**src/rtl/huffman_encoder.sv**
```systemverilog
// huffman_encoder: upstream stage of the Huffman serial link.
// Buffers 3-bit symbols in a small FIFO and serializes their prefix codes
// MSB-first onto (x, x_valid), one bit per clock. Codes are back-to-back
// when the FIFO is non-empty.
// Optional build macro HUFF_ENC_STATS_EN adds sym_count/bit_count outputs.
module huffman_encoder #(
    parameter int FIFO_DEPTH = 4,
    parameter int CNT_W      = 3
) (
    input  logic             clk,
    input  logic             reset_n,
    input  logic [2:0]       sym_in,
    input  logic             sym_valid,
    output logic             sym_ready,
    output logic             x,
    output logic             x_valid,
    output logic             busy,
    output logic             err,
    output logic [CNT_W-1:0] fifo_count
`ifdef HUFF_ENC_STATS_EN
    ,
    output logic [15:0]      sym_count,
    output logic [15:0]      bit_count
`endif
);

    localparam int PTR_W = (FIFO_DEPTH > 1) ? $clog2(FIFO_DEPTH) : 1;

    typedef enum logic {
        S_IDLE  = 1'b0,
        S_SHIFT = 1'b1
    } state_e;

    // Code left-aligned in 4 bits plus its length.
    typedef struct packed {
        logic [2:0] len;
        logic [3:0] bits;
    } code_t;

    function automatic code_t code_lookup(input logic [2:0] s);
        code_t c;
        case (s)
            3'b001:  c = '{len: 3'd1, bits: 4'b0000};
            3'b011:  c = '{len: 3'd3, bits: 4'b1000};
            3'b010:  c = '{len: 3'd3, bits: 4'b1010};
            3'b100:  c = '{len: 3'd3, bits: 4'b1110};
            3'b110:  c = '{len: 3'd4, bits: 4'b1100};
            3'b101:  c = '{len: 3'd4, bits: 4'b1101};
            default: c = '{len: 3'd1, bits: 4'b0000}; // never stored
        endcase
        return c;
    endfunction

    // FIFO storage and bookkeeping
    logic [2:0]       mem_q [FIFO_DEPTH];
    logic [PTR_W-1:0] wr_ptr_q, wr_ptr_d;
    logic [PTR_W-1:0] rd_ptr_q, rd_ptr_d;
    logic [CNT_W-1:0] count_q, count_d;

    // Serializer state
    state_e           state_q, state_d;
    logic [3:0]       shreg_q, shreg_d;
    logic [2:0]       bits_left_q, bits_left_d;
    logic             x_q, x_d;
    logic             x_valid_q, x_valid_d;
    logic             err_q, err_d;

    logic             sym_legal;
    logic             accept;
    logic             push;
    logic             pop;
    logic             load;
    logic             fifo_empty;
    code_t            head_code;

    assign sym_legal  = (sym_in != 3'b000) && (sym_in != 3'b111);
    assign fifo_empty = (count_q == '0);
    assign sym_ready  = (count_q != CNT_W'(FIFO_DEPTH)) && reset_n;
    assign accept     = sym_valid && sym_ready;
    assign push       = accept && sym_legal;
    assign head_code  = code_lookup(mem_q[rd_ptr_q]);

    // Serializer next state: load a new code from IDLE or after the last bit,
    // otherwise shift out the next bit.
    always_comb begin
        // NOTE: every variable gets a default before any branch so no path
        // leaves it unassigned, which would infer a latch.
        state_d     = state_q;
        shreg_d     = shreg_q;
        bits_left_d = bits_left_q;
        x_d         = 1'b0;
        x_valid_d   = 1'b0;
        load        = 1'b0;

        case (state_q)
            S_IDLE: begin
                if (!fifo_empty) load = 1'b1;
            end
            S_SHIFT: begin
                if (bits_left_q > 3'd1) begin
                    shreg_d     = shreg_q << 1;
                    x_d         = shreg_q[2];
                    x_valid_d   = 1'b1;
                    bits_left_d = bits_left_q - 3'd1;
                end else if (!fifo_empty) begin
                    load = 1'b1;
                end else begin
                    state_d = S_IDLE;
                end
            end
            default: state_d = S_IDLE;
        endcase

        if (load) begin
            shreg_d     = head_code.bits;
            bits_left_d = head_code.len;
            x_d         = head_code.bits[3];
            x_valid_d   = 1'b1;
            state_d     = S_SHIFT;
        end
    end

    assign pop = load;

    // FIFO pointer/occupancy next state and sticky illegal-symbol flag
    always_comb begin
        wr_ptr_d = push ? wr_ptr_q + PTR_W'(1) : wr_ptr_q;
        rd_ptr_d = pop  ? rd_ptr_q + PTR_W'(1) : rd_ptr_q;
        case ({push, pop})
            2'b10:   count_d = count_q + CNT_W'(1);
            2'b01:   count_d = count_q - CNT_W'(1);
            default: count_d = count_q;
        endcase
        err_d = err_q | (accept & ~sym_legal);
    end

    // Control state registers
    always_ff @(posedge clk or negedge reset_n) begin
        if (!reset_n) begin
            // NOTE: sequential state uses non-blocking assignments so every
            // register samples pre-edge values regardless of block order.
            wr_ptr_q    <= '0;
            rd_ptr_q    <= '0;
            count_q     <= '0;
            state_q     <= S_IDLE;
            shreg_q     <= '0;
            bits_left_q <= '0;
            x_q         <= 1'b0;
            x_valid_q   <= 1'b0;
            err_q       <= 1'b0;
        end else begin
            wr_ptr_q    <= wr_ptr_d;
            rd_ptr_q    <= rd_ptr_d;
            count_q     <= count_d;
            state_q     <= state_d;
            shreg_q     <= shreg_d;
            bits_left_q <= bits_left_d;
            x_q         <= x_d;
            x_valid_q   <= x_valid_d;
            err_q       <= err_d;
        end
    end

    // FIFO storage write
    // NOTE: the storage array has no reset; entries are only read after being
    // written, as guarded by count_q.
    always_ff @(posedge clk) begin
        if (push) mem_q[wr_ptr_q] <= sym_in;
    end

`ifdef HUFF_ENC_STATS_EN
    logic [15:0] sym_count_q;
    logic [15:0] bit_count_q;

    // Statistics: codes loaded and code bits emitted, both wrapping
    always_ff @(posedge clk or negedge reset_n) begin
        if (!reset_n) begin
            sym_count_q <= '0;
            bit_count_q <= '0;
        end else begin
            if (load)      sym_count_q <= sym_count_q + 16'd1;
            if (x_valid_q) bit_count_q <= bit_count_q + 16'd1;
        end
    end

    assign sym_count = sym_count_q;
    assign bit_count = bit_count_q;
`endif

    assign x          = x_q;
    assign x_valid    = x_valid_q;
    assign err        = err_q;
    assign fifo_count = count_q;
    assign busy       = !fifo_empty || (state_q == S_SHIFT);

endmodule

```
**config.mk**
```make
export PLATFORM = ihp-sg13g2
export DESIGN_NAME = huffman_encoder
export DESIGN_NICKNAME = d
export VERILOG_FILES = /design/src/rtl/huffman_encoder.sv
export SDC_FILE = /design/constraint.sdc
export NUM_CORES = 1
export LEC_CHECK = 0
export BUFFER_PORTS_ARGS = -buffer_cell sg13g2_buf_2
export CORE_MARGIN = 22
export CORE_UTILIZATION = 27
export CTS_CLUSTER_DIAMETER = 120
export CTS_CLUSTER_SIZE = 7
export DETAILED_ROUTE_END_ITERATION = 8
export PLACE_DENSITY_LB_ADDON = 0.1
export SLEW_MARGIN = 15
export SYNTH_ARGS = -nofsm -noshare
export SYNTH_HDL_FRONTEND = slang
export SYNTH_SLANG_ARGS = --single-unit
```
**constraint.sdc**
```tcl
create_clock -name clk -period 2.3 [get_ports clk]
set_input_delay 0.46 -clock clk [delete_from_list [all_inputs] [get_ports clk]]
set_output_delay 0.46 -clock clk [all_outputs]
set_load 0.05 [all_outputs]
```
**ihp-sg13g2_excerpts/config.mk**
```make
# From ihp-sg13g2/config.mk (excerpt)
# The design's config.mk overrides what is set with ?=.
export DONT_USE_CELLS += \
sg13g2_lgcp_1 \
sg13g2_sighold \
sg13g2_slgcp_1 \
sg13g2_dfrbp_2
export IO_PLACER_V ?= Metal2
export IO_PLACER_H ?= Metal3
export MIN_ROUTING_LAYER    ?= Metal2
export MAX_ROUTING_LAYER    ?= Metal5
```
**ihp-sg13g2_excerpts/tech.lef**
```lef
# From ihp-sg13g2/lef/sg13g2_tech.lef (excerpt)
LAYER Metal1
  TYPE ROUTING ;
  DIRECTION HORIZONTAL ;
  PITCH 0.42 ;
  WIDTH 0.16 ;
END Metal1
LAYER Metal2
  TYPE ROUTING ;
  DIRECTION VERTICAL ;
  PITCH 0.48 ;
  WIDTH 0.20 ;
END Metal2
LAYER Metal3
  TYPE ROUTING ;
  DIRECTION HORIZONTAL ;
  PITCH 0.42 ;
  WIDTH 0.20 ;
END Metal3
LAYER Metal4
  TYPE ROUTING ;
  DIRECTION VERTICAL ;
  PITCH 0.48 ;
  WIDTH 0.20 ;
END Metal4
LAYER Metal5
  TYPE ROUTING ;
  DIRECTION HORIZONTAL ;
  PITCH 0.42 ;
  WIDTH 0.20 ;
END Metal5
# From ihp-sg13g2/lef/sg13g2_stdcell.lef (excerpt)
SITE CoreSite
  CLASS CORE ;
  SIZE 0.48 BY 3.78 ;
END CoreSite
```
**ihp-sg13g2_excerpts/setRC.tcl**
```tcl
# From ihp-sg13g2/setRC.tcl (excerpt)
# kohm/um and pF/um, for estimates until the routed wires are extracted.
set_layer_rc -layer Metal2 -resistance 2.53519E-03 -capacitance 1.69121E-04
set_layer_rc -layer Metal3 -resistance 1.54329E-03 -capacitance 1.82832E-04
set_layer_rc -layer Metal4 -resistance 6.31424E-04 -capacitance 1.66454E-04
set_layer_rc -layer Metal5 -resistance 6.84051E-04 -capacitance 8.57431E-05
set_wire_rc -signal -resistance 2.07259E-03 -capacitance 1.73072E-04
set_wire_rc -clock -resistance 2.48603E-03 -capacitance 1.44812E-04
```
**ihp-sg13g2_excerpts/cells.lib**
```liberty
/* An excerpt, not the whole library; the values are those that the flow read. It holds, for a
   selection of cell families, the type with the most total area after synthesis (run 1). Some cells
   of the worst setup path after synthesis (run 1) are included. Delay tables are given for some
   arcs of that path, cut to the rows and columns near its slews and loads. The other tables are
   samples, cut to their first index points. Everything else is left out. */
/* ihp-sg13g2/lib/sg13g2_stdcell_typ_1p20V_25C.lib */
library (sg13g2_stdcell_typ_1p20V_25C) {
  delay_model : table_lookup;
  capacitive_load_unit (1,pf);
  leakage_power_unit : "1pW";
  time_unit : "1ns";
  voltage_unit : "1V";
  nom_temperature : 25;
  nom_voltage : 1.2;
  operating_conditions (sg13g2_stdcell_typ_1p20V_25C) {
    process : 1;
    temperature : 25;
    voltage : 1.2;
  }
  lu_table_template (TIMING_DELAY_7x7ds1) {
    variable_1 : input_net_transition;
    variable_2 : total_output_net_capacitance;
  }
  power_lut_template (passive_POWER_7x1ds1) {
    variable_1 : input_transition_time;
  }
  cell (sg13g2_dfrbpq_1) {
    area : 48.9888;
    cell_leakage_power : 510.516;
    pin (Q) {
      direction : "output";
      function : "IQ";
      timing () {
        related_pin : "CLK";
        timing_sense : non_unate;
        timing_type : rising_edge;
        cell_fall (TIMING_DELAY_7x7ds1) {
          index_1 ("0.0186, 0.0966");
          index_2 ("0.039, 0.0648, 0.108");
          values ( \
            "0.243731, 0.300859, 0.396453", \
            "0.281603, 0.338701, 0.434144" \
          );
        }
      }
    }
    pin (CLK) {
      direction : "input";
      capacitance : 0.00276968;
      internal_power () {
        rise_power (passive_POWER_7x1ds1) {
          index_1 ("0.0186, 0.0966");
          values ( \
            "0.0110468, 0.0106605" \
          );
        }
      }
    }
    pin (D) {
      direction : "input";
      capacitance : 0.00141962;
    }
    pin (RESET_B) {
      direction : "input";
      capacitance : 0.00508666;
    }
    ff (IQ,IQN) {
      clear : "RESET_B'";
      clocked_on : "CLK";
      next_state : "D";
    }
  }
  cell (sg13g2_mux2_1) {
    area : 18.144;
    cell_leakage_power : 246.339;
    pin (X) {
      direction : "output";
      function : "(!S*A0)+(S*A1)";
    }
    pin (A0) {
      direction : "input";
      capacitance : 0.00278055;
    }
    pin (A1) {
      direction : "input";
      capacitance : 0.00288461;
    }
    pin (S) {
      direction : "input";
      capacitance : 0.00505031;
    }
  }
  cell (sg13g2_nand2_1) {
    area : 7.2576;
    cell_leakage_power : 81.2456;
    pin (Y) {
      direction : "output";
      function : "!(A*B)";
      timing () {
        related_pin : "B";
        timing_sense : negative_unate;
        timing_type : combinational;
        cell_fall (TIMING_DELAY_7x7ds1) {
          index_1 ("0.174, 0.3294");
          index_2 ("0.039, 0.0648");
          values ( \
            "0.264002, 0.370969", \
            "0.323694, 0.43819" \
          );
        }
      }
    }
    pin (A) {
      direction : "input";
      capacitance : 0.00288593;
    }
    pin (B) {
      direction : "input";
      capacitance : 0.00297812;
    }
  }
  cell (sg13g2_nor3_2) {
    area : 16.3296;
    pin (Y) {
      direction : "output";
      function : "!(A+B+C)";
      timing () {
        related_pin : "A";
        timing_sense : negative_unate;
        timing_type : combinational;
        cell_rise (TIMING_DELAY_7x7ds1) {
          index_1 ("0.174, 0.3294, 0.6408");
          index_2 ("0.001, 0.0468, 0.078");
          values ( \
            "0.109775, 0.323608, 0.461461", \
            "0.128533, 0.362803, 0.502901", \
            "0.149125, 0.428172, 0.57874" \
          );
        }
      }
    }
    pin (A) {
      direction : "input";
      capacitance : 0.00575969;
    }
    pin (B) {
      direction : "input";
      capacitance : 0.0057518;
    }
    pin (C) {
      direction : "input";
      capacitance : 0.00557185;
    }
  }
}
```
* The excerpt's cells in the synthesized netlist (run 1)
** Instances and area
- dfrbpq_1 :: count 28, area 1371.7 sq um
- mux2_1 :: count 11, area 199.6 sq um
- nand2_1 :: count 14, area 101.6 sq um
- nor3_2 :: count 2, area 32.7 sq um
- other types (22) :: count 70, area 814.6 sq um
- total :: count 125, area 2520.1 sq um

* Worst setup path after synthesis (run 1), arc by arc
No wires, ideal clock.
** Start of the path
- Kind :: flip-flop to output port
- Clock arrival at the launching flip-flop :: 0.0000 ns
** Arcs
- dfrbpq_1 :: arc CLK -> Q, edge in and out rise -> fall, slew at the input 0.0000 ns, fanout 6, load capacitance 0.0698 pF, arc delay 0.3030 ns
- nor3_2 :: arc A -> Y, edge in and out fall -> rise, slew at the input 0.2171 ns, fanout 10, load capacitance 0.0302 pF, arc delay 0.2548 ns
- nand2_1 :: arc B -> Y, edge in and out rise -> fall, slew at the input 0.2414 ns, fanout 3, load capacitance 0.0562 pF, arc delay 0.3632 ns
** At the end point
- Data arrival time :: 0.9210 ns
- Data required time :: 1.8400 ns
- Setup slack :: 0.9190 ns

==> out/metrics.yaml, run 1 <==
timing:
  fin_setup_tns_ns: 0
  relSlewSlack_pct: 86.1
  fin_crit_sh_pct: 59.0
  skew_ns: 0.00470
  worst_pin_slew_ns: 0.348
  setup_violations: 0
  hold_viol_final: 0
  drv_fanout: 0
  max_freq_mhz: 737
  rsz0062_at_grt: "false"
  drv_slew: 0
  min_period_ns: 1.36
grt:
  grt_start_max_net_pins: 9
  grt_use_metal4_pct: 0
  grt_pass1_vias: 1039
  grtUsageTotal_pct: 3.08
  gr-usage-metal2_pct: 7.77
  grt_busiest_layer: "Metal2"
  antenna_found_initial: 0
  grt-ovfl-total: 0
  grt_first_pass_wirelength_um: 6570
  gr-usage-metal3_pct: 4.92
floorplan:
  dieArea_um2: 19800
  core.rowCount: 25
  die_w_um: 141
  start_util_pct: 27.6
  tapCellCount: 0
  pin_count: 14
  die_h_um: 141
  core-area_um2: 9120
worst_setup_path:
  r2r_cells: 5
  rr_endpoint: "mem_q[1][2]$_DFFE_PP_"
  path_max_fanout: 7
  worst_setup_path_startpoint: "fifo_count[2]$_DFFE_PN0P_"
  cp-start-kind: "flop"
  required_ns: 1.84
  crit_chain: "nor3_2, nand2_1, buf_2"
  crit_cells: 3
  critPathBufInv: 1
  critPathTopFamily: "simple AND/OR/NAND/NOR gates"
  cp_slowest_cell: "dfrbpq_1"
  cp.arrival_ns: 0.90
  slowest_delay_ns: 0.25
  reg2reg_slack_ns: 1.13
  critical_path_class: "flop to output pin"
  endpoint_kind: "output pin"
  worst_r2r_startpoint: "fifo_count[1]$_DFFE_PN0P_"
  worstSetupEndpoint: "busy"
synthesis:
  synth_area_leaders: "dfrbpq_1, mux2_1, mux4_1"
  synthDistinctLibCells: 26
  synth_top_flop_cell: "dfrbpq_1"
  ys_ff_latch: 28
  netlist_area_um2: 2520
  synth_top_cell_by_area: "dfrbpq_1"
  ys_top_cells_by_count: "dfrbpq_1, nand2_1, mux2_1"
  synth_area_per_cell_um2: 20.2
  yosysWarningCount: 1
  netlist.area_leader.share_pct: 54.4
  yosysSeqAreaShare_pct: 54.4
  synth_cells: 125
  yosysMostFrequentCell: "dfrbpq_1"
clock_network:
  cts_setup_buffers: 0
  root_buffer: "buf_4"
  ctsLongestPathBuffers: 2
  post_cts_resized: 0
  h-tree-depth: 2
  hold_buffers: 0
  cts.sinks: 28
  cts_buffers: 5
  clock_latency_ns: 0.20
  cts_tree: "built"
  clkTransAtPathRegs_ns: 0.05
layout:
  layout.cells.non_filler: 155
  drive_above_1_share_pct: 16.1
  finalInstanceArea_um2: 2770
  antenna_cells: 0
  fin_nets: 163
  syn2layout_area_growth_pct: 9.72
drt:
  wl_per_cell_um: 26.2
  dr.pass1.iters: 4
  final_antenna_net_count: 0
  routed_wl_um: 4060
  drc: 0
  vias_per_cell: 6.13
  drt_iter0_drc: 25
  vias: 950
power_and_ir_drop:
  vdd_drop_max_v: 0.00260
  power_mw: 1.94
  p_seq_share_pct: 55.9
  power_frac_clock_pct: 9.3
  power_frac_comb_pct: 34.9
  power_switching_mw: 0.559
  p_int_mw: 1.38
  p_per_area_nw_per_um2: 702
  p_sw_share_pct: 28.8
  p_leak_nw: 408
placement:
  hpwl_um: 3190
  dpl-instance-area_um2: 2690
  numPortBuffers: 13
  placedCellCount: 150
  place.gp.congestion: 0.472
flow_run:
  drv_cap: 0
status:
  status: "finished, final reports clean"
hold_path:
  min-delay-start: "err$_DFF_PN0_"
  hp-class: "flop to flop"
registers in the layout (all words and copies together) (netlist names):
register     flops
err              1
bits_left_q      3
wr_ptr_q         2
mem_q           12
shreg_q          3
x                1
rd_ptr_q         2
fifo_count       3
state_q          1
power groups by stage:
stage,clock network [mW],registers (mW),logic [mW]
2_1_floorplan,0,1.10,0.520
3_3_place_gp,0,1.10,0.687
3_5_place_dp,0,1.10,0.683
4_1_cts,0.188,1.09,0.685
5_1_grt,0.204,1.11,0.745
6_report,0.180,1.08,0.676
through the flow:
stage               hold slack (ns)  utilization (%)  worst slack, ns
detailed placement            0.276             29.5            0.801
finish                        0.288             30.3            0.942
global placement              0.277             29.5            0.778
CTS                           0.293             30.3            0.917
floorplan                     0.262                -            0.919
global route                  0.314             30.3            0.865
layout by cell type (no fill, tap or decap):
cell type / synthesis / final
nand3_1: 2 / 2
buf_2: 0 / 13
a221oi_1: 3 / 3
nor4_1: 1 / 1
nor2b_1: 2 / 2
nor3_1: 1 / 1
mux2_2: 3 / 3
xor2_1: 1 / 1
a21o_1: 1 / 1
buf_4: 0 / 5
a21oi_2: 2 / 2
nand2b_1: 6 / 6
a21oi_1: 4 / 4
tiehi: 1 / 12
or2_1: 1 / 1
inv_1: 8 / 8
xnor2_1: 5 / 5
buf_1: 0 / 3
and2_1: 6 / 6
a22oi_1: 2 / 2
nor2_1: 6 / 6
mux2_1: 11 / 11
dfrbpq_1: 28 / 28
nor3_2: 2 / 2
nand2_1: 14 / 14
mux4_1: 3 / 3
o21ai_1: 9 / 9
nand3b_1: 1 / 1
cell families after synthesis:
family	count (synthesis)	synth area share (%)
DFF	28	54.4
xor gates and xnor gates	6	3.46
AOI/OAI and AO/OA	21	8.92
other	1	0.288
buffers and inverters	10	3.60
muxes	17	14.8
and+or+nand+nor	42	14.5
metal layers:
metal | up-vias | wire (um)
Metal1 | 505 | -
Metal2 | 431 | 2210
Metal3 | 14 | 1800
Metal4 | 0 | 54
Metal5 | - | 0
how the worst min path moves through the flow:
stage | slack (ns) | cells after the start | endpoint
2_1_floorplan | 0.26 | 2 | x$_DFF_PN0_
3_3_place_gp | 0.28 | 1 | err$_DFF_PN0_
3_5_place_dp | 0.28 | 1 | err$_DFF_PN0_
4_1_cts | 0.29 | 1 | err$_DFF_PN0_
5_1_grt | 0.31 | 2 | x$_DFF_PN0_
6_report | 0.29 | 1 | err$_DFF_PN0_
worst reg2reg max path, delay by kind of cell (launching register included):
family	cells	stage delay, ns
AOI/OAI and AO/OA	1	0.10
and+or+nand+nor	3	0.52
muxes	1	0.19
DFF	1	0.25
cell type report:
| cell class | count | area [um2] |
|---|---|---|
| repair buffers | 16 | 140 |
| tie cells | 12 | 87.1 |
| multi-input cells | 86 | 1050 |
| inverters | 8 | 43.5 |
| fillers | 609 | 6350 |
| clock buffers | 5 | 72.6 |
| flip-flops and latches | 28 | 1370 |
Note: power is estimated with default switching activity, not from simulation.
==> run 2, diff against run 1 <==
==> constraint.sdc (replaced) <==
create_clock -name clk -period 1.1 [get_ports clk]
set_input_delay 0.22 -clock clk [delete_from_list [all_inputs] [get_ports clk]]
set_output_delay 0.22 -clock clk [all_outputs]
set_load 0.05 [all_outputs]
==> run 2 against run 1 <==
Effect of this change: clock power rose by 140%; count of clock-buffer cells in the layout increased by 3; sequential share of layout area shrank 3.5 points; combinational power is 130% higher; first-iteration DRC count rose to 2.8 times the previous value; via count up 8.3%.
==> out/metrics.yaml, run 2 (synthesis gave the netlist of run 1 again) <==
timing:
  hold_viol_final: 0  # unchanged
  setup_violations: 0  # unchanged
  drv_slew: 0  # unchanged
  fin_crit_sh_pct: 94.9
  setup_ws_ns: 0.0560  # -0.886 ns
  relSlewSlack_pct: 89.9  # +3.8 points
  skew_ns: 0.00205  # -0.00265 ns
  drv_fanout: 0  # unchanged
  min_period_ns: 1.04
  fin_setup_tns_ns: 0  # unchanged
  rsz0062_at_grt: "true"
  worst_pin_slew_ns: 0.254  # -0.0947 ns
  max_freq_mhz: 958
floorplan:
  core-area_um2: 9120  # unchanged
  tapCellCount: 0  # unchanged
  die_w_um: 141  # unchanged
  start_util_pct: 27.6  # unchanged
  core.rowCount: 25  # unchanged
  pin_count: 14  # unchanged
  die_h_um: 141  # unchanged
  dieArea_um2: 19800  # unchanged
layout:
  drive_above_1_share_pct: 21.2  # +5.1 points
  syn2layout_area_growth_pct: 18.7
  antenna_cells: 0  # unchanged
  layout_commonest_cell: "dfrbpq_1"
  largest_reg_flops: 12  # unchanged
  final_cell_mix: "dfrbpq_1, buf_1, buf_2, nand2_1, tiehi"
  top_register: "mem_q"
  fin_nets: 184  # +13%
clock_network:
  ctsLongestPathBuffers: 2  # unchanged
  h-tree-depth: 2  # unchanged
  clock_latency_ns: 0.20  # about the same
  cts_tree: "built"
  cts.sinks: 28  # unchanged
  cts_buffers: 5  # unchanged
  clkTransAtPathRegs_ns: 0.05  # about the same
  root_buffer: "buf_4"
  hold_buffers: 0  # unchanged
power_and_ir_drop:
  power_switching_mw: 1.24  # +120%
  power_mw: 4.27  # +120%
  p_seq_share_pct: 53.2  # -2.7 points
  p_sw_share_pct: 29.0  # +0.18 points
  p_per_area_nw_per_um2: 1430  # +100%
  power_frac_comb_pct: 36.8  # +1.9 points
  p_int_mw: 3.03  # +120%
  vdd_drop_max_v: 0.00747  # +190%
  p_leak_nw: 395  # -3.2%
  power_frac_clock_pct: 10.0  # +0.7 points
worst_setup_path:
  cp-start-kind: "flop"
  required_ns: 1.16  # -0.68 ns
  cp.arrival_ns: 1.10  # +0.20 ns
  endpoint_kind: "flop"
  critical_path_class: "flop to flop"
  path_max_fanout: 5  # -2
drt:
  dr.pass1.iters: 4  # unchanged
  drc: 0  # unchanged
  routed_wl_um: 4440  # +9.2%
  wl_per_cell_um: 24.8  # -5.5%
  drt_iter0_drc: 69  # +180%
  vias: 1029  # +8.3%
  final_antenna_net_count: 0  # unchanged
  vias_per_cell: 5.75  # -6.2%
status:
  status: "finished, final reports clean"
grt:
  grtUsageTotal_pct: 3.25  # +0.16 points
  grt_pass1_vias: 1096  # +5.5%
  grt-ovfl-total: 0  # unchanged
  antenna_found_initial: 0  # unchanged
  grt_first_pass_wirelength_um: 6980  # +6.3%
  grt_start_max_net_pins: 9  # unchanged
placement:
  numPortBuffers: 13  # unchanged
  hpwl_um: 3400  # +6.4%
  place.gp.congestion: 0.462  # -2.1%
  dp_slack_ns: -0.0361  # -0.837 ns
hold_path:
  hp-class: "flop to flop"
flow_run:
  drv_cap: 0  # unchanged
==> run 2: worst paths after layout <==
kind	startpoint	to	slack (ns)	cells after the start
worst max-delay path	rd_ptr_q[0]$_DFFE_PN0P_	bits_left_q[0]$_DFFE_PN0P_	0.06	4
worst min-delay path	shreg_q[2]$_DFFE_PN0P_	x$_DFF_PN0_	0.29	2
worst max register to register	rd_ptr_q[0]$_DFFE_PN0P_	bits_left_q[0]$_DFFE_PN0P_	0.06	4
worst min register to register	shreg_q[2]$_DFFE_PN0P_	x$_DFF_PN0_	0.29	2
max in group asynchronous	reset_n	shreg_q[1]$_DFFE_PN0P_	0.22	4
min in group asynchronous	reset_n	fifo_count[1]$_DFFE_PN0P_	0.37	2
==> run 2: power groups by stage <==
stage	Sequential (mW)	Clock, mW	Combinational [mW]
6_report	2.27	0.426	1.57
5_1_grt	2.31	0.487	1.75
4_1_cts	2.28	0.446	1.55
3_5_place_dp	2.29	0	1.52
3_3_place_gp	2.29	0	1.52
2_1_floorplan	2.32	0	1.10
==> run 2: repair_timing <==
| item | in CTS | in global routing |
|---|---|---|
| setup endpoints to repair | 4 | 15 |
| resized for setup | 1 | 3 |
| pin swaps | 1 | 4 |
| setup buffers | 1 | 5 |
==> run 2: routing by layer <==
layer,wire length [um],track usage (%)
Metal5,0,0
Metal4,17,0
Metal3,1870,5.10
Metal2,2550,8.30
==> run 2: area by class of cell <==
cell class	count	area, um2
clock buffer	8	94.3
tie	12	87.1
timing repair buffer	37	325
multi-input combinational	86	1060
fill	604	6130
sequential	28	1380
inverter	8	43.5
==> run 2: through the flow <==
stage	utilization [%]	hold slack, ns	area, um2	std cells
after floorplan	-	0.262	2610	136
after global placement	30.9	0.276	2820	165
after detailed placement	30.9	0.280	2820	165
after CTS	32.1	0.287	2920	174
after global routing	32.8	0.287	2990	179
final	32.8	0.292	2990	179
==> run 2: critical path: stages (launching register included) <==
cell      delay (ns)
dfrbpq_2        0.25
mux4_1          0.32
xor2_1          0.13
and2_1          0.09
a221oi_1        0.12
==> run 3, diff against run 2 <==
--- a/config.mk
+++ b/config.mk
@@ -5,12 +5,12 @@
 export SDC_FILE = /design/constraint.sdc
 export NUM_CORES = 1
 export LEC_CHECK = 0
-export BUFFER_PORTS_ARGS = -buffer_cell sg13g2_buf_2
 export CORE_MARGIN = 22
 export CORE_UTILIZATION = 27
 export CTS_CLUSTER_DIAMETER = 120
-export CTS_CLUSTER_SIZE = 7
+export CTS_CLUSTER_SIZE = 8
 export DETAILED_ROUTE_END_ITERATION = 8
+export DONT_BUFFER_PORTS = 1
 export PLACE_DENSITY_LB_ADDON = 0.1
 export SLEW_MARGIN = 15
 export SYNTH_ARGS = -nofsm -noshare
==> run 3 against run 2 <==
Effect of this change: flip-flop and latch count unchanged; largest power group unchanged; clock skew is 0.0032 ns higher; critical endpoint is now bits_left_q[1]$_DFFE_PN0P_; utilization fell by 2.0 points.
==> out/metrics.yaml, run 3 (synthesis gave the netlist of run 1 again) <==
clock_network:
  root_buffer: "buf_4"
  cts_tree: "built"
  ctsLongestPathBuffers: 2  # unchanged
  clock_latency_ns: 0.20  # about the same
  hold_buffers: 0  # unchanged
  cts.sinks: 28  # unchanged
  h-tree-depth: 2  # unchanged
  clkTransAtPathRegs_ns: 0.06  # about the same
  cts_buffers: 5  # unchanged
drt:
  wl_per_cell_um: 25.6  # +3.2%
  drt_iter0_drc: 39  # -43%
  vias: 936  # -9.0%
  final_antenna_net_count: 0  # unchanged
  drc: 0  # unchanged
  dr.pass1.iters: 4  # unchanged
  vias_per_cell: 5.85  # +1.8%
  routed_wl_um: 4090  # -7.8%
  dr_wl_metal3_um: 1850  # -1.2%
  wl_metal2_um: 2230  # -12%
  wl_metal4_um: 13  # -24%
floorplan:
  dieArea_um2: 19800  # unchanged
  die_h_um: 141  # unchanged
  die_w_um: 141  # unchanged
  core.rowCount: 25  # unchanged
  core-area_um2: 9120  # unchanged
  tapCellCount: 0  # unchanged
  pin_count: 14  # unchanged
  start_util_pct: 27.6  # unchanged
worst_setup_path:
  worstSetupEndpoint: "bits_left_q[1]$_DFFE_PN0P_"
  crit_chain: "mux4_1, nand2b_1, o21ai_1, a221oi_1, inv_1"
  rr_endpoint: "bits_left_q[1]$_DFFE_PN0P_"
  required_ns: 1.19  # +0.03 ns
  cp-start-kind: "flop"
  critical_path_class: "flop to flop"
  path_max_fanout: 5  # unchanged
  critPathTopFamily: "multiplexers"
  endpoint_kind: "flop"
  r2r_cells: 5  # +1
  slowest_delay_ns: 0.31  # about the same
  crit_cells: 5  # +1
  worst_r2r_startpoint: "rd_ptr_q[0]$_DFFE_PN0P_"
  critPathBufInv: 1  # +1
  cp_slowest_cell: "mux4_1"
  cp.arrival_ns: 1.14  # +0.04 ns
  reg2reg_slack_ns: 0.04  # about the same
  worst_setup_path_startpoint: "rd_ptr_q[0]$_DFFE_PN0P_"
timing:
  relSlewSlack_pct: 89.1  # -0.77 points
  rsz0062_at_grt: "true"
  fin_crit_sh_pct: 96.2  # +1.3 points
  setup_violations: 0  # unchanged
  drv_slew: 0  # unchanged
  min_period_ns: 1.06  # +0.0146 ns
  skew_ns: 0.00525  # +0.00320 ns
  hold_viol_final: 0  # unchanged
  worst_pin_slew_ns: 0.273  # +0.0194 ns
  max_freq_mhz: 945  # -1.4%
  drv_fanout: 0  # unchanged
placement:
  hpwl_um: 3120  # -8.2%
  dpl-instance-area_um2: 2690  # -4.6%
  place.gp.congestion: 0.465  # +0.78%
  numPortBuffers: 0  # -13
layout:
  final_cell_mix: "dfrbpq_1, buf_1, nand2_1, tiehi, mux2_1"
  largest_reg_flops: 12  # unchanged
  fin_nets: 165  # -10%
  finalInstanceArea_um2: 2810  # -6.2%
  top_register: "mem_q"
  syn2layout_area_growth_pct: 11.4
  layout_commonest_cell: "dfrbpq_1"
  postLayoutCoreUtil_pct: 30.8  # -2.0 points
  drive_above_1_share_pct: 15.6  # -5.6 points
  antenna_cells: 0  # unchanged
power_and_ir_drop:
  power_mw: 4.15  # -2.8%
  vdd_drop_max_v: 0.0135  # +81%
  p_per_area_nw_per_um2: 1480  # +3.6%
  p_leak_nw: 404  # +2.1%
hold_path:
  hp-class: "primary input to async pin"
grt:
  grtUsageTotal_pct: 3.04  # -0.21 points
  grt-ovfl-total: 0  # unchanged
  grt_start_max_net_pins: 19  # +10
  grt_first_pass_wirelength_um: 6470  # -7.3%
  grt_pass1_vias: 1011  # -7.8%
  antenna_found_initial: 0  # unchanged
flow_run:
  drv_cap: 0  # unchanged
status:
  status: "finished, final reports clean"
run 3: changes by cell type in the layout (fill, tap and decap cells not counted), sizes merged:
cell,before,now
buf,45,26
run 3: final cells by class:
| class | count | area, um2 |
|---|---|---|
| tie cells | 12 | 87.1 |
| inverters | 8 | 43.5 |
| clock buffers | 8 | 94.3 |
| fillers | 611 | 6310 |
| repair buffers | 18 | 143 |
| multi-input cells | 86 | 1060 |
| flip-flops and latches | 28 | 1380 |
run 3: metrics by stage:
| step | cells | setup WS [ns] | TNS (ns) | hold slack [ns] |
|---|---|---|---|---|
| CTS | 160 | 0.0368 | 0 | 0.116 |
| detailed placement | 150 | 0.00348 | 0 | 0.274 |
| finish | 160 | 0.0415 | 0 | 0.116 |
| global route | 160 | -0.0170 | -0.0170 | 0.109 |
| floorplan | 136 | 0.0180 | 0 | 0.262 |
| global placement | 150 | 0.0354 | 0 | 0.284 |
run 3: timing repair:
item                       4_1_cts  5_1_grt
hold endpoints to repair         0        0
pin swaps                        1        0
setup buffers                    2        0
gates resized for setup          2        4
setup endpoints to repair        2       10
run 3: how the worst min path moves through the flow:
stage | endpoint | cells past startpoint | startpoint
after CTS | wr_ptr_q[0]$_DFFE_PN0P_ | 0 | reset_n
after global placement | shreg_q[1]$_DFFE_PN0P_ | 2 | shreg_q[0]$_DFFE_PN0P_
after global routing | wr_ptr_q[1]$_DFFE_PN0P_ | 0 | reset_n
after detailed placement | shreg_q[1]$_DFFE_PN0P_ | 2 | shreg_q[0]$_DFFE_PN0P_
final | rd_ptr_q[1]$_DFFE_PN0P_ | 0 | reset_n
after floorplan | x$_DFF_PN0_ | 2 | shreg_q[2]$_DFFE_PN0P_
run 3: layer usage:
layer	GRT usage, %	vias up	share of wire [%]
Metal3	4.97	4	45
Metal1	-	516	-
Metal4	0	0	0.32
Metal5	0	-	0
Metal2	7.49	416	55
run 3: power by group:
| part | total [mW] | switching (mW) | internal, mW |
|---|---|---|---|
| registers | 2.29 | 0.262 | 2.03 |
| logic | 1.43 | 0.705 | 0.724 |
| clock network | 0.425 | 0.225 | 0.199 |
